`config.mk`:
```
export PLATFORM = ihp-sg13g2
export DESIGN_NAME = pc_next_unit
export DESIGN_NICKNAME = d
export VERILOG_FILES = /design/src/rtl/pc_next_unit.sv
export SDC_FILE = /design/constraint.sdc
export NUM_CORES = 1
export LEC_CHECK = 0
export BUFFER_PORTS_ARGS = -buffer_cell sg13g2_buf_2
export CORE_ASPECT_RATIO = 0.6
export CORE_MARGIN = 30
export CORE_UTILIZATION = 48
export DETAILED_ROUTE_END_ITERATION = 10
export PLACE_DENSITY = 0.83
export SYNTH_ARGS = -nofsm -noshare
export SYNTH_HDL_FRONTEND = slang
export SYNTH_SLANG_ARGS = --single-unit
```
`constraint.sdc`:
```
create_clock -name clk -period 1.5 [get_ports clk]
set_input_delay 0.225 -clock clk [delete_from_list [all_inputs] [get_ports clk]]
set_output_delay 0.225 -clock clk [all_outputs]
set_load 0.005 [all_outputs]
```
`src/rtl/pc_next_unit.sv`:
```
// Program-counter register with next-PC selection among sequential/branch, JALR,
// trap and MRET paths, including misaligned-target suppression and a trap bubble.
module pc_next_unit #(
  parameter int              XLEN      = 32,
  parameter logic [XLEN-1:0] RESET_VEC = '0,
  parameter int              IALIGN    = 4
) (
  input  logic            clk,
  input  logic            rst_n,
  input  logic            stall,
  input  logic            jalr,
  input  logic [XLEN-1:0] jalr_target,
  input  logic [XLEN-1:0] pcsrc_target,
  input  logic            trap_req,
  input  logic [XLEN-1:0] trap_vec,
  input  logic            mret,
  input  logic [XLEN-1:0] epc,
  output logic [XLEN-1:0] pc,
  output logic            pc_valid,
  output logic            misalign,
  output logic [XLEN-1:0] misalign_addr
);

  localparam int ALIGN_BITS = (IALIGN == 2) ? 1 : 2;
  localparam logic [XLEN-1:0] ALIGN_MASK = {{(XLEN-ALIGN_BITS){1'b1}}, {ALIGN_BITS{1'b0}}};

  // Handshake: none. Every request input is a level sampled at each rising edge
  // while in RUN; a request that is ignored (BOOT, FLUSH, or lower priority) is lost.

  typedef enum logic [1:0] {BOOT, RUN, FLUSH} state_t;
  state_t state;

  logic [XLEN-1:0] candidate;
  logic [XLEN-1:0] trap_pc;
  logic [XLEN-1:0] epc_pc;
  logic            cand_misaligned;

  always_comb begin
    candidate       = pcsrc_target;
    if (jalr) candidate = {jalr_target[XLEN-1:1], 1'b0};
    cand_misaligned = |candidate[ALIGN_BITS-1:0];
    trap_pc         = trap_vec & ALIGN_MASK;
    epc_pc          = epc & ALIGN_MASK;
  end

  // pc_valid is registered alongside the state so it is high exactly in RUN.
  always_ff @(posedge clk or negedge rst_n) begin
    if (!rst_n) begin
      state         <= BOOT;
      pc            <= RESET_VEC;
      pc_valid      <= 1'b0;
      misalign      <= 1'b0;
      misalign_addr <= '0;
    end else begin
      misalign <= 1'b0;
      case (state)
        BOOT: begin
          state    <= RUN;
          pc_valid <= 1'b1;
        end
        RUN: begin
          if (trap_req) begin
            pc       <= trap_pc;
            state    <= FLUSH;
            pc_valid <= 1'b0;
          end else if (stall) begin
            pc <= pc;
          end else if (mret) begin
            pc <= epc_pc;
          end else if (cand_misaligned) begin
            pc            <= trap_pc;
            misalign      <= 1'b1;
            misalign_addr <= candidate;
            state         <= FLUSH;
            pc_valid      <= 1'b0;
          end else begin
            pc <= candidate;
          end
        end
        FLUSH: begin
          state    <= RUN;
          pc_valid <= 1'b1;
        end
        default: begin
          state    <= BOOT;
          pc_valid <= 1'b0;
        end
      endcase
    end
  end

endmodule

```
`ihp-sg13g2_excerpts/config.mk`:
```
# From ihp-sg13g2/config.mk (excerpt)
# The design's config.mk overrides what is set with ?=.
export DONT_USE_CELLS += \
sg13g2_lgcp_1 \
sg13g2_sighold \
sg13g2_slgcp_1 \
sg13g2_dfrbp_2
export MIN_ROUTING_LAYER    ?= Metal2
export MAX_ROUTING_LAYER    ?= Metal5
```
`ihp-sg13g2_excerpts/tech.lef`:
```
# From ihp-sg13g2/lef/sg13g2_tech.lef (excerpt)
LAYER Metal2
  TYPE ROUTING ;
  DIRECTION VERTICAL ;
  PITCH 0.48 ;
  WIDTH 0.20 ;
END Metal2
LAYER Metal3
  TYPE ROUTING ;
  DIRECTION HORIZONTAL ;
  PITCH 0.42 ;
  WIDTH 0.20 ;
END Metal3
LAYER Metal4
  TYPE ROUTING ;
  DIRECTION VERTICAL ;
  PITCH 0.48 ;
  WIDTH 0.20 ;
END Metal4
LAYER Metal5
  TYPE ROUTING ;
  DIRECTION HORIZONTAL ;
  PITCH 0.42 ;
  WIDTH 0.20 ;
END Metal5
# From ihp-sg13g2/lef/sg13g2_stdcell.lef (excerpt)
SITE CoreSite
  CLASS CORE ;
  SIZE 0.48 BY 3.78 ;
END CoreSite
```
`ihp-sg13g2_excerpts/setRC.tcl`:
```
# From ihp-sg13g2/setRC.tcl (excerpt)
# Resistance in kohm and capacitance in pF, per um of wire. Final timing uses extracted values instead.
set_layer_rc -layer Metal2 -resistance 2.53519E-03 -capacitance 1.69121E-04
set_layer_rc -layer Metal3 -resistance 1.54329E-03 -capacitance 1.82832E-04
set_layer_rc -layer Metal4 -resistance 6.31424E-04 -capacitance 1.66454E-04
set_layer_rc -layer Metal5 -resistance 6.84051E-04 -capacitance 8.57431E-05
set_wire_rc -signal -resistance 2.07259E-03 -capacitance 1.73072E-04
set_wire_rc -clock -resistance 2.48603E-03 -capacitance 1.44812E-04
```
`ihp-sg13g2_excerpts/cells.lib`:
```
/* Excerpt of the cell library that the flow read, with its values unchanged. It holds, for a
   selection of cell families, the type with the most instances after synthesis (run 1). It also
   covers part of the worst setup path after synthesis (run 1). Some of that path's arcs have their
   delay table, with only the index points near the path's slews and loads. Of an arc's conditions,
   only those that set its delay on the path are kept. The other tables are samples, cut to their
   first index points. Other cells, attributes and tables are omitted. */
/* ihp-sg13g2/lib/sg13g2_stdcell_typ_1p20V_25C.lib */
library (sg13g2_stdcell_typ_1p20V_25C) {
  delay_model : table_lookup;
  capacitive_load_unit (1,pf);
  leakage_power_unit : "1pW";
  time_unit : "1ns";
  voltage_unit : "1V";
  nom_temperature : 25;
  nom_voltage : 1.2;
  operating_conditions (sg13g2_stdcell_typ_1p20V_25C) {
    process : 1;
    temperature : 25;
    voltage : 1.2;
  }
  lu_table_template (TIMING_DELAY_7x7ds1) {
    variable_1 : input_net_transition;
    variable_2 : total_output_net_capacitance;
  }
  power_lut_template (passive_POWER_7x1ds1) {
    variable_1 : input_transition_time;
  }
  cell (sg13g2_a21oi_1) {
    area : 9.072;
    cell_leakage_power : 114.477;
    pin (Y) {
      direction : "output";
      function : "!((A1*A2)+B1)";
    }
    pin (A1) {
      direction : "input";
      capacitance : 0.00301392;
      rise_capacitance : 0.00298592;
      fall_capacitance : 0.00304192;
    }
    pin (A2) {
      direction : "input";
      capacitance : 0.00304949;
      rise_capacitance : 0.00309582;
      fall_capacitance : 0.00300316;
    }
    pin (B1) {
      direction : "input";
      capacitance : 0.00287829;
      rise_capacitance : 0.0029488;
      fall_capacitance : 0.00280779;
    }
  }
  cell (sg13g2_and3_1) {
    area : 12.7008;
    pin (X) {
      direction : "output";
      function : "(A*B*C)";
      timing () {
        related_pin : "B";
        timing_sense : positive_unate;
        timing_type : combinational;
        cell_fall (TIMING_DELAY_7x7ds1) {
          index_1 ("0.0186, 0.0966");
          index_2 ("0.001, 0.0234, 0.039");
          values ( \
            "0.0656577, 0.1233, 0.158554", \
            "0.102498, 0.161188, 0.196473" \
          );
        }
      }
    }
    pin (A) {
      direction : "input";
      capacitance : 0.00253572;
      rise_capacitance : 0.0025286;
      fall_capacitance : 0.00254283;
    }
    pin (B) {
      direction : "input";
      capacitance : 0.00251441;
      rise_capacitance : 0.00255653;
      fall_capacitance : 0.00247229;
    }
    pin (C) {
      direction : "input";
      capacitance : 0.00252248;
      rise_capacitance : 0.00257661;
      fall_capacitance : 0.00246835;
    }
  }
  cell (sg13g2_buf_1) {
    area : 7.2576;
    cell_leakage_power : 110.317;
    pin (X) {
      direction : "output";
      function : "A";
      timing () {
        related_pin : "A";
        timing_sense : positive_unate;
        timing_type : combinational;
        cell_fall (TIMING_DELAY_7x7ds1) {
          index_1 ("0.0186, 0.0966");
          index_2 ("0.001, 0.0234, 0.039");
          values ( \
            "0.0526983, 0.107891, 0.142774", \
            "0.0854813, 0.142136, 0.177085" \
          );
        }
      }
    }
    pin (A) {
      direction : "input";
      capacitance : 0.00226339;
      rise_capacitance : 0.00229273;
      fall_capacitance : 0.00223405;
    }
  }
  cell (sg13g2_buf_4) {
    area : 14.5152;
    pin (X) {
      direction : "output";
      function : "A";
      timing () {
        related_pin : "A";
        timing_sense : positive_unate;
        timing_type : combinational;
        cell_rise (TIMING_DELAY_7x7ds1) {
          index_1 ("0.0186, 0.0966, 0.174");
          index_2 ("0.001, 0.0936, 0.156");
          values ( \
            "0.0708627, 0.146472, 0.190494", \
            "0.112562, 0.189354, 0.233147", \
            "0.142069, 0.221334, 0.264958" \
          );
        }
      }
    }
    pin (A) {
      direction : "input";
      capacitance : 0.00370215;
      rise_capacitance : 0.0038592;
      fall_capacitance : 0.00354511;
    }
  }
  cell (sg13g2_dfrbpq_1) {
    area : 48.9888;
    cell_leakage_power : 510.516;
    pin (Q) {
      direction : "output";
      function : "IQ";
    }
    pin (CLK) {
      direction : "input";
      capacitance : 0.00276968;
      rise_capacitance : 0.00296935;
      fall_capacitance : 0.00253673;
      internal_power () {
        rise_power (passive_POWER_7x1ds1) {
          index_1 ("0.0186, 0.0966");
          values ( \
            "0.0110468, 0.0106605" \
          );
        }
      }
    }
    pin (D) {
      direction : "input";
      capacitance : 0.00141962;
      rise_capacitance : 0.00140953;
      fall_capacitance : 0.00142972;
    }
    pin (RESET_B) {
      direction : "input";
      capacitance : 0.00508666;
      rise_capacitance : 0.00509659;
      fall_capacitance : 0.00507838;
    }
    ff (IQ,IQN) {
      clear : "RESET_B'";
      clocked_on : "CLK";
      next_state : "D";
    }
  }
  cell (sg13g2_mux2_1) {
    area : 18.144;
    cell_leakage_power : 246.339;
    pin (X) {
      direction : "output";
      function : "(!S*A0)+(S*A1)";
      timing () {
        related_pin : "S";
        timing_sense : negative_unate;
        timing_type : combinational;
        when : "(A0 * !A1)";
        cell_fall (TIMING_DELAY_7x7ds1) {
          index_1 ("0.0186, 0.0966");
          index_2 ("0.001, 0.0234");
          values ( \
            "0.138607, 0.204684", \
            "0.171992, 0.237997" \
          );
        }
      }
    }
    pin (A0) {
      direction : "input";
      capacitance : 0.00278055;
      rise_capacitance : 0.00282301;
      fall_capacitance : 0.00273808;
    }
    pin (A1) {
      direction : "input";
      capacitance : 0.00288461;
      rise_capacitance : 0.0029269;
      fall_capacitance : 0.00284232;
    }
    pin (S) {
      direction : "input";
      capacitance : 0.00505031;
      rise_capacitance : 0.00509659;
      fall_capacitance : 0.00500403;
    }
  }
  cell (sg13g2_nand3b_1) {
    area : 12.7008;
    pin (Y) {
      direction : "output";
      function : "!(!A_N*B*C)";
      timing () {
        related_pin : "B";
        timing_sense : negative_unate;
        timing_type : combinational;
        cell_rise (TIMING_DELAY_7x7ds1) {
          index_1 ("0.0186, 0.0966");
          index_2 ("0.001, 0.0234, 0.039");
          values ( \
            "0.0291764, 0.0932452, 0.136665", \
            "0.0570372, 0.136611, 0.18119" \
          );
        }
      }
    }
    pin (A_N) {
      direction : "input";
      capacitance : 0.00222256;
      rise_capacitance : 0.00225252;
      fall_capacitance : 0.00219259;
    }
    pin (B) {
      direction : "input";
      capacitance : 0.00297309;
      rise_capacitance : 0.00307879;
      fall_capacitance : 0.00286738;
    }
    pin (C) {
      direction : "input";
      capacitance : 0.00298984;
      rise_capacitance : 0.00311115;
      fall_capacitance : 0.00286853;
    }
  }
  cell (sg13g2_o21ai_1) {
    area : 9.072;
    cell_leakage_power : 126.64;
    pin (Y) {
      direction : "output";
      function : "!((A1+A2)*B1)";
    }
    pin (A1) {
      direction : "input";
      capacitance : 0.00337155;
      rise_capacitance : 0.00346418;
      fall_capacitance : 0.00327892;
    }
    pin (A2) {
      direction : "input";
      capacitance : 0.0033406;
      rise_capacitance : 0.00352754;
      fall_capacitance : 0.00315366;
    }
    pin (B1) {
      direction : "input";
      capacitance : 0.00320963;
      rise_capacitance : 0.00329962;
      fall_capacitance : 0.00311964;
    }
  }
  cell (sg13g2_or3_1) {
    area : 12.7008;
    pin (X) {
      direction : "output";
      function : "(A+B+C)";
      timing () {
        related_pin : "A";
        timing_sense : positive_unate;
        timing_type : combinational;
        cell_fall (TIMING_DELAY_7x7ds1) {
          index_1 ("0.0186, 0.0966, 0.174");
          index_2 ("0.001, 0.0234");
          values ( \
            "0.132965, 0.207909", \
            "0.159973, 0.235072", \
            "0.178827, 0.255109" \
          );
        }
      }
    }
    pin (A) {
      direction : "input";
      capacitance : 0.00259423;
      rise_capacitance : 0.00260481;
      fall_capacitance : 0.00258366;
    }
    pin (B) {
      direction : "input";
      capacitance : 0.00252763;
      rise_capacitance : 0.00256438;
      fall_capacitance : 0.00249088;
    }
    pin (C) {
      direction : "input";
      capacitance : 0.00240308;
      rise_capacitance : 0.00249939;
      fall_capacitance : 0.00230678;
    }
  }
}
```
Cells and area after synthesis (run 1), for the excerpt's cell types

Instances and area:

| library cell                 | number | total area (sq um) |
|---|---|---|
| a21oi_1                      | 93     | 843.7 |
| dfrbpq_1                     | 65     | 3184.3 |
| mux2_1                       | 63     | 1143.1 |
| o21ai_1                      | 60     | 544.3 |
| buf_1                        | 33     | 239.5 |
| buf_4                        | 1      | 14.5 |
| and3_1                       | 1      | 12.7 |
| nand3b_1                     | 1      | 12.7 |
| or3_1                        | 1      | 12.7 |
| types not in the excerpt (8) | 47     | 415.5 |
| all cells                    | 365    | 6423.0 |

Slew, load and delay along the worst setup path after synthesis (run 1)

No wires, ideal clock.

Path type: input port to flip-flop
Arrival at the input port: 0.2250 ns

Arc by arc:

| library cell | arc    | transitions  | input transition (ns) | load capacitance (pF) | cell delay (ns) | arrival at the output (ns) |
|---|---|---|---|---|---|---|
| buf_8        | A to X | fall to fall | 0.0000                | 0.0222                | 0.0616          | 0.2866 |
| or3_1        | A to X | fall to fall | 0.0233                | 0.0055                | 0.1497          | 0.4363 |
| and3_1       | B to X | fall to fall | 0.0416                | 0.0022                | 0.0797          | 0.5160 |
| buf_1        | A to X | fall to fall | 0.0209                | 0.0125                | 0.0820          | 0.5980 |
| nand3b_1     | B to Y | fall to rise | 0.0479                | 0.0039                | 0.0486          | 0.6466 |
| buf_4        | A to X | rise to rise | 0.0413                | 0.0414                | 0.1162          | 0.7627 |
| buf_8        | A to X | rise to rise | 0.0581                | 0.0510                | 0.0947          | 0.8575 |
| mux2_1       | S to X | rise to fall | 0.0400                | 0.0014                | 0.1491          | 1.0065 |

Arrival: 1.0065 ns
Required time: 1.3782 ns
Slack: 0.3717 ns

==> impl_metrics.prom, run 1 <==
# TYPE chip_impl_metric gauge
chip_impl_metric{name="required",unit="ps"} 1670
chip_impl_metric{name="io_pins",unit=""} 200
chip_impl_metric{name="die_width",unit="um"} 209
chip_impl_info{name="crit_path_start_kind",value="register"} 1
chip_impl_metric{name="yosysWarnings",unit=""} 1
chip_impl_metric{name="maximum_level_of_the_cts_h_tree",unit=""} 4
chip_impl_metric{name="drc_errors",unit=""} 0
chip_impl_metric{name="ant_nets",unit=""} 0
chip_impl_metric{name="fin_hold_ws",unit="ps"} 113
chip_impl_metric{name="cts-hold-fix-buffers",unit=""} 0
chip_impl_info{name="min_from",value="trap_vec[29]"} 1
chip_impl_metric{name="finalNetCount",unit=""} 729
chip_impl_info{name="critical_path.reg2reg.endpoint",value="pc[7]"} 1
chip_impl_info{name="hold_path.class",value="input port to register"} 1
chip_impl_metric{name="max-clock-path-buffers",unit=""} 2
chip_impl_info{name="hold-path-endpoint",value="pc[29]"} 1
chip_impl_metric{name="worst_setup_hold_path_clk_slew",unit="ps"} 30
chip_impl_metric{name="detailroute.via_count",unit=""} 3658
chip_impl_metric{name="number_of_failing_setup_endpoints_in_the_final_timing_report",unit=""} 0
chip_impl_metric{name="port_buffers",unit=""} 192
chip_impl_metric{name="synthesis.area_per_instance",unit="um^2"} 17.6
chip_impl_metric{name="reg2reg_depth",unit=""} 5
chip_impl_info{name="end_kind",value="register"} 1
chip_impl_metric{name="totalPowerFinal",unit="W"} 0.00809
chip_impl_metric{name="clock-skew-final",unit="ps"} 10.5
chip_impl_metric{name="yosys.cell_types.count",unit=""} 17
chip_impl_metric{name="totalNegativeSetupSlack",unit="ps"} 0
chip_impl_metric{name="max_freq",unit="MHz"} 825
chip_impl_metric{name="gpl.final_weighted_congestion",unit=""} 0.630
chip_impl_info{name="crit-reg2reg-launch",value="state[0]"} 1
chip_impl_metric{name="grt_overflow",unit=""} 0
chip_impl_metric{name="core.rowCount",unit=""} 23
chip_impl_metric{name="chipHeight",unit="um"} 150
chip_impl_metric{name="worst_slew_pin_slew",unit="ps"} 406
chip_impl_metric{name="insertion_delay",unit="ps"} 290
chip_impl_metric{name="flow.area_growth_from_synthesis",unit="%"} 41.4
chip_impl_metric{name="post_cts_resize_count",unit=""} 0
chip_impl_metric{name="relSlewSlack",unit="%"} 83.8
chip_impl_metric{name="drt_first_iter_violations",unit=""} 256
chip_impl_metric{name="maxCapViolCount",unit=""} 0
chip_impl_metric{name="fraction_of_layout_instances_using_a_drive_strength_above_1",unit="%"} 35.9
chip_impl_metric{name="design.die.area",unit="um^2"} 31300
chip_impl_info{name="leading_cell_type_in_the_layout_fill_and_taps_excluded",value="sg13g2_buf_2"} 1
chip_impl_info{name="run_status",value="finished with violations"} 1
chip_impl_metric{name="synth_cells",unit=""} 365
chip_impl_metric{name="number_of_max_fanout_violations_in_the_final_report",unit=""} 1
chip_impl_info{name="cts_root_buffer",value="sg13g2_buf_8"} 1
chip_impl_metric{name="whs_path_depth",unit=""} 3
chip_impl_metric{name="first_pass_grt_wire_length",unit="mm"} 30.6
chip_impl_metric{name="postCtsSetupRepairBufs",unit=""} 0
chip_impl_metric{name="post-route-util",unit="%"} 70.2
chip_impl_metric{name="area_of_the_core_region",unit="um^2"} 12900
chip_impl_metric{name="diodes",unit=""} 0
chip_impl_metric{name="cp.arrival",unit="ps"} 1380
chip_impl_metric{name="initial_antenna_violation_count",unit=""} 0
chip_impl_metric{name="detail_route.first_pass.iterations",unit=""} 6
chip_impl_metric{name="first_global_vias",unit=""} 3858
chip_impl_metric{name="timing_hold_violations_final",unit=""} 0
chip_impl_info{name="clock_tree_from_tritoncts",value="built"} 1
chip_impl_info{name="violations",value="fanout limit"} 1
chip_impl_metric{name="routedWlPerCell",unit="um"} 35.7
chip_impl_metric{name="finalCriticalPeriod",unit="ps"} 1210
chip_impl_info{name="critPathKind",value="register to register"} 1
chip_impl_metric{name="cellLeakagePower",unit="nW"} 316
chip_impl_metric{name="power.ir.vdd_worst",unit="uV"} 9250
chip_impl_metric{name="cellPowerDensity",unit="nW/um^2"} 891
chip_impl_metric{name="reg2reg_setup_slack",unit="ps"} 290
chip_impl_metric{name="numCtsBuffers",unit=""} 17
chip_impl_metric{name="syn-cell-area",unit="um^2"} 6420
chip_impl_info{name="unrepaired_setup_endpoints_after_global_routing",value="false"} 1
chip_impl_metric{name="start_util",unit="%"} 49.6
chip_impl_metric{name="place.detailed.instances",unit=""} 576
chip_impl_metric{name="finish.cell_count_without_fillers",unit=""} 608
chip_impl_metric{name="grt_start_max_net_pins",unit=""} 17
chip_impl_metric{name="ys_seq_area_share",unit="%"} 49.6
chip_impl_metric{name="tap-cell-count",unit=""} 0
chip_impl_metric{name="ys_ff_latch",unit=""} 65
chip_impl_metric{name="clock-sinks",unit=""} 65
chip_impl_metric{name="wirelength",unit="mm"} 21.7
chip_impl_metric{name="groute.usage.overall",unit="%"} 8.99
chip_impl_info{name="commonest_cells_after_routing_fill_and_taps_aside",value="sg13g2_buf_2 (200), sg13g2_a21oi_1 (93), sg13g2_dfrbpq_1 (65)"} 1
chip_impl_metric{name="timing.critical_path.fanout_max",unit=""} 8
chip_impl_metric{name="vias_per_cell",unit=""} 6.02
chip_impl_metric{name="dp_hpwl",unit="mm"} 18.2
chip_impl_metric{name="slew_viol_final",unit=""} 0
chip_impl_metric{name="period_share",unit="%"} 80.8
## flip-flops by register name, indices dropped and copies added, names as in the netlist
register and cells:
pc 30, state 2, misalign_addr 32, misalign 1
## worst max-delay path by stage
stage | start | end | slack (ps) | cells after the start
5_1_grt | state[0] | pc[27] | 200 | 5
4_1_cts | state[0] | pc[27] | 290 | 5
2_1_floorplan | jalr | misalign_addr[19] | 370 | 8
3_5_place_dp | jalr | misalign_addr[18] | 110 | 7
6_report | state[0] | pc[7] | 290 | 5
3_3_place_gp | jalr | misalign_addr[20] | 140 | 7
## power by group
part,switching (W),internal (W)
clock,0.000660,0.00162
sequential,0.000291,0.00348
combinational,0.00103,0.00100
## synth_stat cells, drive strengths merged
| cell type | number | area share, % |
|---|---|---|
| or2 | 1 | 0.14 |
| buf | 38 | 5.4 |
| dfrbpq | 65 | 50 |
| nand2b | 3 | 0.42 |
| a21o | 1 | 0.20 |
| tielo | 1 | 0.11 |
| inv | 4 | 0.34 |
| nor2b | 2 | 0.28 |
| a21oi | 93 | 13 |
| and3 | 1 | 0.20 |
| or3 | 1 | 0.20 |
| nand3b | 1 | 0.20 |
| mux2 | 63 | 18 |
| nor2 | 31 | 3.5 |
| o21ai | 60 | 8.5 |
## layer usage
layer / wire, um / up-vias / share of wire, % / GRT usage, %
Metal4: 464 / 8 / 2.1 / 0.129
Metal1: - / 1818 / - / -
Metal2: 10400 / 1715 / 48 / 20.0
Metal3: 10800 / 117 / 50 / 16.2
Metal5: 84 / - / 0.39 / 0
## metrics by stage
| stage | setup WS, ps | cell area (um^2) |
|---|---|---|
| after floorplan | 372 | 6430 |
| after global placement | 145 | 8250 |
| after detailed placement | 110 | 8250 |
| after CTS | 289 | 9080 |
| after global routing | 195 | 9080 |
| final | 288 | 9080 |
## logic make-up after synthesis
logic type             share of synthesized area, %
AO/OA/AOI/OAI                                  21.8
flip-flops                                     49.6
multiplexers                                   17.8
buffers and inverters                          5.76
AND/OR/NAND/NOR                                4.94
other                                         0.113
## final cells by class
class                      instances  area (um^2)
timing repair buffer             248         2170
sequential                        65         3180
inverter                           4         21.8
clock inverter                    15         81.6
multi-input combinational        257         2860
tie                                2         14.5
fill                             619         3850
clock buffer                      17          749
## critical path: stages, from the launching register on
cell and delay [ps]:
sg13g2_dfrbpq_1 200, sg13g2_nor2b_1 370, sg13g2_buf_1 250, sg13g2_o21ai_1 100, sg13g2_a21oi_1 90, sg13g2_a21oi_1 80
Power figures use the tool's default switching activity.
==> inputs of run 2 (changes only) <==
--- a/config.mk
+++ b/config.mk
@@ -8,9 +8,9 @@
 export BUFFER_PORTS_ARGS = -buffer_cell sg13g2_buf_2
 export CORE_ASPECT_RATIO = 0.6
 export CORE_MARGIN = 30
-export CORE_UTILIZATION = 48
+export CORE_UTILIZATION = 43
 export DETAILED_ROUTE_END_ITERATION = 10
-export PLACE_DENSITY = 0.83
+export PLACE_DENSITY = 0.78
 export SYNTH_ARGS = -nofsm -noshare
 export SYNTH_HDL_FRONTEND = slang
 export SYNTH_SLANG_ARGS = --single-unit
==> constraint.sdc (replaced) <==
create_clock -name clk -period 1.1 [get_ports clk]
set_input_delay 0.165 -clock clk [delete_from_list [all_inputs] [get_ports clk]]
set_output_delay 0.165 -clock clk [all_outputs]
set_load 0.005 [all_outputs]
==> run 2 against run 1 <==
The run still ends with fanout limit unresolved. Cell area is 3.7% higher. Die area is 7.6% higher. Maximum frequency is 18% higher. Setup slack worse by 220 ps. Clock-buffer cell count stayed put. Utilization is 4.3 points lower. Global-route usage is 0.77 points lower. Power is 37% higher. Critical path type unchanged. Largest cell class unchanged.
==> impl_metrics.prom, run 2 (same netlist as run 1, synthesis figures left out) <==
# TYPE chip_impl_metric gauge
chip_impl_metric{name="routedWlPerCell",unit="um"} 34.2
chip_impl_metric{name="flow.area_growth_from_synthesis",unit="%"} 46.6
chip_impl_metric{name="power.ir.vdd_worst",unit="uV"} 9560
chip_impl_metric{name="metal3_wirelength",unit="mm"} 11.0
chip_impl_metric{name="number_of_max_fanout_violations_in_the_final_report",unit=""} 1
chip_impl_metric{name="place.detailed.instances",unit=""} 598
chip_impl_metric{name="post_dp_area",unit="um^2"} 8570
chip_impl_metric{name="clock-skew-final",unit="ps"} 4.58
chip_impl_metric{name="max-clock-path-buffers",unit=""} 2
chip_impl_info{name="run_status",value="finished with violations"} 1
chip_impl_metric{name="first_pass_grt_wire_length",unit="mm"} 30.2
chip_impl_metric{name="critical_path_depth",unit=""} 6
chip_impl_metric{name="share_comb_of_total_power",unit="%"} 25.5
chip_impl_metric{name="drt-metal2-wl",unit="mm"} 10.2
chip_impl_info{name="violations",value="fanout limit"} 1
chip_impl_info{name="clock_tree_from_tritoncts",value="built"} 1
chip_impl_info{name="crit_path_start_kind",value="register"} 1
chip_impl_metric{name="chipHeight",unit="um"} 155
chip_impl_metric{name="max_freq",unit="MHz"} 970
chip_impl_metric{name="power_switching",unit="W"} 0.00270
chip_impl_metric{name="clock_power_share",unit="%"} 28.1
chip_impl_metric{name="vias_per_cell",unit=""} 5.82
chip_impl_metric{name="grt_start_max_net_pins",unit=""} 17
chip_impl_info{name="cts_root_buffer",value="sg13g2_buf_8"} 1
chip_impl_metric{name="number_of_failing_setup_endpoints_in_the_final_timing_report",unit=""} 0
chip_impl_metric{name="cellPowerDensity",unit="nW/um^2"} 1180
chip_impl_metric{name="grt_overflow",unit=""} 0
chip_impl_info{name="critical_path.startpoint",value="state[0]"} 1
chip_impl_metric{name="power_report.internal_total",unit="W"} 0.00841
chip_impl_info{name="crit_chain",value="nand2b_1 -> nor2_2 -> nand3b_1 -> buf_8 -> buf_2 -> mux2_1"} 1
chip_impl_metric{name="port_buffers",unit=""} 192
chip_impl_metric{name="gpl.final_weighted_congestion",unit=""} 0.628
chip_impl_metric{name="timing_hold_violations_final",unit=""} 0
chip_impl_metric{name="swShare",unit="%"} 24.3
chip_impl_metric{name="relSlewSlack",unit="%"} 90.3
chip_impl_metric{name="post-route-worst-setup-slack",unit="ps"} 68.6
chip_impl_metric{name="reg2reg_setup_slack",unit="ps"} 70
chip_impl_metric{name="dp_hpwl",unit="mm"} 18.3
chip_impl_metric{name="first_global_vias",unit=""} 3802
chip_impl_metric{name="largest_register_ff_count",unit=""} 32
chip_impl_metric{name="area_of_the_core_region",unit="um^2"} 14300
chip_impl_metric{name="finalCriticalPeriod",unit="ps"} 1030
chip_impl_metric{name="seq_area",unit="um^2"} 3180
chip_impl_metric{name="seqPwrFrac",unit="%"} 46.3
chip_impl_metric{name="multi_input_comb_area",unit="um^2"} 2870
chip_impl_metric{name="route.metal4.wl",unit="um"} 354
chip_impl_info{name="max_flop_register",value="misalign_addr"} 1
chip_impl_metric{name="cp.arrival",unit="ps"} 1200
chip_impl_metric{name="cellLeakagePower",unit="nW"} 385
chip_impl_metric{name="groute.usage.overall",unit="%"} 8.21
chip_impl_metric{name="initial_antenna_violation_count",unit=""} 0
chip_impl_metric{name="slew_viol_final",unit=""} 0
chip_impl_metric{name="worst_slew_pin_slew",unit="ps"} 243
chip_impl_metric{name="drc_errors",unit=""} 0
chip_impl_metric{name="detailroute.via_count",unit=""} 3674
chip_impl_metric{name="ant_nets",unit=""} 0
chip_impl_metric{name="io_pins",unit=""} 200
chip_impl_metric{name="maximum_level_of_the_cts_h_tree",unit=""} 4
chip_impl_metric{name="post-place-ws",unit="ps"} -86.1
chip_impl_metric{name="die_width",unit="um"} 218
chip_impl_metric{name="maxCapViolCount",unit=""} 0
chip_impl_info{name="crit-reg2reg-launch",value="state[0]"} 1
chip_impl_info{name="highest-signal-layer",value="Metal4"} 1
chip_impl_metric{name="finalInstanceArea",unit="um^2"} 9410
chip_impl_info{name="critical_path.reg2reg.endpoint",value="misalign_addr[9]"} 1
chip_impl_metric{name="nFillCells",unit=""} 709
chip_impl_metric{name="wirelength",unit="mm"} 21.6
chip_impl_metric{name="finish.cell_count_without_fillers",unit=""} 631
chip_impl_metric{name="detail_route.first_pass.iterations",unit=""} 4
chip_impl_metric{name="period_share",unit="%"} 93.8
chip_impl_metric{name="diodes",unit=""} 0
chip_impl_metric{name="required",unit="ps"} 1270
chip_impl_metric{name="reg2reg_depth",unit=""} 6
chip_impl_metric{name="start_util",unit="%"} 45.0
chip_impl_metric{name="cts-hold-fix-buffers",unit=""} 0
chip_impl_info{name="end_kind",value="register"} 1
chip_impl_metric{name="critical-path-max-stage-delay",unit="ps"} 210
chip_impl_metric{name="fin_hold_ws",unit="ps"} 55.3
chip_impl_info{name="biggest_regs",value="misalign_addr (32), pc (30), state (2)"} 1
chip_impl_metric{name="critical_path.n_buffers_inverters",unit=""} 2
chip_impl_info{name="path_delay_family",value="simple AND/OR/NAND/NOR gates"} 1
chip_impl_metric{name="finalNetCount",unit=""} 752
chip_impl_metric{name="clock-sinks",unit=""} 65
chip_impl_info{name="critPathKind",value="register to register"} 1
chip_impl_metric{name="timing.critical_path.fanout_max",unit=""} 6
chip_impl_metric{name="design.die.area",unit="um^2"} 33700
chip_impl_info{name="leading_cell_type_in_the_layout_fill_and_taps_excluded",value="sg13g2_buf_2"} 1
chip_impl_metric{name="worst_setup_hold_path_clk_slew",unit="ps"} 30
chip_impl_metric{name="drt_first_iter_violations",unit=""} 204
chip_impl_metric{name="fraction_of_layout_instances_using_a_drive_strength_above_1",unit="%"} 37.9
chip_impl_info{name="hold_path.class",value="input port to register"} 1
chip_impl_metric{name="insertion_delay",unit="ps"} 290
chip_impl_info{name="unrepaired_setup_endpoints_after_global_routing",value="false"} 1
chip_impl_metric{name="core.rowCount",unit=""} 24
chip_impl_info{name="setup.worst_path.end",value="misalign_addr[9]"} 1
chip_impl_info{name="cpMaxStageDelayCell",value="sg13g2_dfrbpq_1"} 1
chip_impl_metric{name="tap-cell-count",unit=""} 0
chip_impl_info{name="commonest_cells_after_routing_fill_and_taps_aside",value="sg13g2_buf_2 (208), sg13g2_a21oi_1 (93), sg13g2_dfrbpq_1 (65)"} 1
chip_impl_metric{name="numCtsBuffers",unit=""} 17
run 2: repair_timing:
action / CTS / global route
endpoints found under the setup margin: 0 / 9
resized for setup: 0 / 2
setup buffers: 0 / 1
run 2: metal layers:
metal	vias up	GRT usage [%]
Metal4	0	0
Metal2	1731	17.9
Metal5	-	0
Metal3	76	15.2
Metal1	1867	-
run 2: worst reg2reg max path: stages (launching register included):
cell	delay, ps
sg13g2_dfrbpq_1	210
sg13g2_nand2b_1	120
sg13g2_nor2_2	80
sg13g2_nand3b_1	150
sg13g2_buf_8	130
sg13g2_buf_2	100
sg13g2_mux2_1	140
run 2: metrics by stage:
stage                     utilization, %  total power [W]  setup TNS [ps]
final                               65.9           0.0111               0
after floorplan                        -          0.00628               0
after global routing                65.9           0.0116               0
after detailed placement            60.0          0.00800           -1700
after CTS                           65.8           0.0112               0
after global placement              60.0          0.00788            -534
run 2: power groups by stage:
stage	sequential (W)	clock, W	combinational, W
2_1_floorplan	0.00511	0	0.00117
3_3_place_gp	0.00511	0	0.00276
3_5_place_dp	0.00517	0	0.00284
4_1_cts	0.00515	0.00316	0.00285
5_1_grt	0.00523	0.00325	0.00311
6_report	0.00515	0.00312	0.00284
run 2: area by class of cell:
class | count | share of cell area [%]
repair buffers | 271 | 26.5
inverters | 4 | 0.231
clock buffers | 17 | 7.96
tie cells | 2 | 0.154
multi-input cells | 257 | 30.5
clock inverters | 15 | 0.867
flip-flops and latches | 65 | 33.8
run 2: worst min-delay path by stage:
stage | from | endpoint | slack (ps) | depth (start not counted)
detailed placement | pc[24] | pc[24] | 300 | 2
floorplan | rst_n | misalign | 260 | 0
CTS | trap_vec[24] | pc[24] | 40 | 3
global placement | pc[3] | pc[3] | 290 | 2
global route | trap_vec[24] | pc[24] | 40 | 3
finish | trap_vec[24] | pc[24] | 60 | 3
==> inputs of run 3 (changes only) <==
--- a/config.mk
+++ b/config.mk
@@ -7,10 +7,11 @@
 export LEC_CHECK = 0
 export BUFFER_PORTS_ARGS = -buffer_cell sg13g2_buf_2
 export CORE_ASPECT_RATIO = 0.6
-export CORE_MARGIN = 30
+export CORE_MARGIN = 25
 export CORE_UTILIZATION = 43
 export DETAILED_ROUTE_END_ITERATION = 10
 export PLACE_DENSITY = 0.78
+export RECOVER_POWER = 50
 export SYNTH_ARGS = -nofsm -noshare
 export SYNTH_HDL_FRONTEND = slang
 export SYNTH_SLANG_ARGS = --single-unit
==> run 3 against run 2 <==
The run still ends with fanout limit unresolved. Highest routed layer unchanged. Clock power about the same. Utilization shrank 0.31 points. Register-to-register slack about the same. Clock skew increased by 7.3 ps. Sequential share of layout area up 0.26 points. Sequential power barely moved. Setup slack worse by 6.3 ps. Flip-flop and latch count unchanged. First-iteration DRC count rose by 50%. Global-route usage increased by 0.95 points. Clock-buffer cell count is the same.
==> impl_metrics.prom, run 3 (same netlist as run 1, synthesis figures left out) <==
# TYPE chip_impl_metric gauge
chip_impl_metric{name="start_util",unit="%"} 45.1
chip_impl_metric{name="groute.usage.overall",unit="%"} 9.16
chip_impl_metric{name="maxCapViolCount",unit=""} 0
chip_impl_metric{name="diodes",unit=""} 0
chip_impl_metric{name="clock-skew-final",unit="ps"} 11.9
chip_impl_metric{name="clock-sinks",unit=""} 65
chip_impl_metric{name="number_of_max_fanout_violations_in_the_final_report",unit=""} 1
chip_impl_metric{name="io_pins",unit=""} 200
chip_impl_info{name="biggest_regs",value="misalign_addr (32), pc (30), state (2)"} 1
chip_impl_info{name="critical_path.reg2reg.endpoint",value="pc[23]"} 1
chip_impl_metric{name="timing.critical_path.fanout_max",unit=""} 8
chip_impl_metric{name="post-place-ws",unit="ps"} -130
chip_impl_metric{name="finalInstanceArea",unit="um^2"} 9340
chip_impl_metric{name="core.rowCount",unit=""} 24
chip_impl_metric{name="max-clock-path-buffers",unit=""} 2
chip_impl_metric{name="slew_viol_final",unit=""} 0
chip_impl_info{name="critPathKind",value="register to register"} 1
chip_impl_metric{name="power.ir.vdd_worst",unit="uV"} 18800
chip_impl_metric{name="chipHeight",unit="um"} 145
chip_impl_metric{name="grt_overflow",unit=""} 0
chip_impl_info{name="crit_path_start_kind",value="register"} 1
chip_impl_metric{name="maximum_level_of_the_cts_h_tree",unit=""} 4
chip_impl_metric{name="whs_path_depth",unit=""} 3
chip_impl_metric{name="fraction_of_layout_instances_using_a_drive_strength_above_1",unit="%"} 32.6
chip_impl_info{name="min_from",value="trap_vec[30]"} 1
chip_impl_metric{name="drc_errors",unit=""} 0
chip_impl_metric{name="insertion_delay",unit="ps"} 300
chip_impl_metric{name="gpl.final_weighted_congestion",unit=""} 0.645
chip_impl_metric{name="cts-hold-fix-buffers",unit=""} 0
chip_impl_metric{name="relSlewSlack",unit="%"} 90.2
chip_impl_metric{name="dp_hpwl",unit="mm"} 17.6
chip_impl_metric{name="cellPowerDensity",unit="nW/um^2"} 1180
chip_impl_info{name="hold_path.class",value="input port to register"} 1
chip_impl_metric{name="post-route-util",unit="%"} 65.6
chip_impl_metric{name="first_pass_grt_wire_length",unit="mm"} 30.5
chip_impl_metric{name="worst_setup_hold_path_clk_slew",unit="ps"} 30
chip_impl_metric{name="required",unit="ps"} 1270
chip_impl_metric{name="largest_register_ff_count",unit=""} 32
chip_impl_metric{name="design.die.area",unit="um^2"} 30100
chip_impl_metric{name="finalNetCount",unit=""} 752
chip_impl_metric{name="drt_first_iter_violations",unit=""} 306
chip_impl_info{name="crit-reg2reg-launch",value="state[0]"} 1
chip_impl_metric{name="totalPowerFinal",unit="W"} 0.0110
chip_impl_metric{name="worst_slew_pin_slew",unit="ps"} 246
chip_impl_metric{name="initial_antenna_violation_count",unit=""} 0
chip_impl_metric{name="cellLeakagePower",unit="nW"} 381
chip_impl_info{name="hold-path-endpoint",value="pc[30]"} 1
chip_impl_metric{name="reg2reg_depth",unit=""} 6
chip_impl_info{name="commonest_cells_after_routing_fill_and_taps_aside",value="sg13g2_buf_2 (177), sg13g2_a21oi_1 (93), sg13g2_buf_1 (82)"} 1
chip_impl_info{name="cts_root_buffer",value="sg13g2_buf_8"} 1
chip_impl_info{name="max_flop_register",value="misalign_addr"} 1
chip_impl_metric{name="die_width",unit="um"} 208
chip_impl_metric{name="routedWlPerCell",unit="um"} 33.3
chip_impl_metric{name="flow.area_growth_from_synthesis",unit="%"} 45.5
chip_impl_metric{name="numCtsBuffers",unit=""} 17
chip_impl_metric{name="grt_start_max_net_pins",unit=""} 17
chip_impl_metric{name="detailroute.via_count",unit=""} 3650
chip_impl_metric{name="post-route-worst-setup-slack",unit="ps"} 62.3
chip_impl_metric{name="vias_per_cell",unit=""} 5.78
chip_impl_metric{name="port_buffers",unit=""} 192
chip_impl_metric{name="max_freq",unit="MHz"} 964
chip_impl_metric{name="reg2reg_setup_slack",unit="ps"} 60
chip_impl_metric{name="post_dp_area",unit="um^2"} 8560
chip_impl_metric{name="area_of_the_core_region",unit="um^2"} 14200
chip_impl_metric{name="tap-cell-count",unit=""} 0
chip_impl_info{name="clock_tree_from_tritoncts",value="built"} 1
chip_impl_metric{name="number_of_failing_setup_endpoints_in_the_final_timing_report",unit=""} 0
chip_impl_metric{name="finalCriticalPeriod",unit="ps"} 1040
chip_impl_metric{name="ant_nets",unit=""} 0
chip_impl_metric{name="period_share",unit="%"} 94.3
chip_impl_info{name="violations",value="fanout limit"} 1
chip_impl_info{name="critical_path.startpoint",value="state[0]"} 1
chip_impl_metric{name="wirelength",unit="mm"} 21.0
chip_impl_info{name="leading_cell_type_in_the_layout_fill_and_taps_excluded",value="sg13g2_buf_2"} 1
chip_impl_metric{name="first_global_vias",unit=""} 3977
chip_impl_info{name="run_status",value="finished with violations"} 1
chip_impl_metric{name="timing_hold_violations_final",unit=""} 0
chip_impl_info{name="end_kind",value="register"} 1
chip_impl_metric{name="detail_route.first_pass.iterations",unit=""} 4
chip_impl_metric{name="nFillCells",unit=""} 721
chip_impl_metric{name="cp.arrival",unit="ps"} 1210
run 3: worst max path at each step:
stage                                    to  slack [ps]  depth (start not counted)
after global routing      misalign_addr[13]         -20                          7
after floorplan           misalign_addr[19]          30                          8
after global placement     misalign_addr[0]         -80                          7
after CTS                 misalign_addr[23]           9                          6
after detailed placement             pc[20]        -130                          6
final                                pc[23]          60                          6
run 3: through the flow:
step                TNS (ps)  hold WS, ps  std cells
finish                     0         51.4        631
global route            -177         22.2        631
CTS                        0         38.4        629
detailed placement     -4460          293        597
global placement       -2590          292        597
floorplan                  0          262        366
run 3: area by class of cell:
class                           count  area (um^2)  share of cell area (%)
Sequential cell                    65         3180                    34.1
Tie cell                            2         14.5                   0.155
Timing Repair Buffer              271         2430                    26.0
Multi-Input combinational cell    257         2860                    30.6
Inverter                            4         21.8                   0.233
Clock inverter                     15         81.6                   0.874
Clock buffer                       17          749                    8.02
run 3: timing repair:
| item | CTS | global route |
|---|---|---|
| gates resized for setup | 0 | 0 |
| setup buffers | 0 | 2 |
| endpoints found under the setup margin | 0 | 31 |
run 3: layer usage:
metal   wire length, um  vias to the layer above  track usage (%)
Metal3            10500                       65             16.3
Metal5                0                        -                0
Metal4              340                        0            0.216
Metal1                -                     1870                -
Metal2            10200                     1715             20.5
run 3: worst max-delay path, cell delays in order (launching register included):
cell and delay, ps:
sg13g2_dfrbpq_1 200, sg13g2_nor2b_1 190, sg13g2_buf_8 130, sg13g2_buf_1 140
sg13g2_o21ai_1 80, sg13g2_a21oi_1 110, sg13g2_a21oi_1 80
run 3: power breakdown:
group	switching, W	total (W)	internal (W)
Combinational	0.00138	0.00275	0.00137
Clock	0.000898	0.00311	0.00221
Sequential	0.000391	0.00514	0.00475
Total	0.00267	0.0110	0.00834
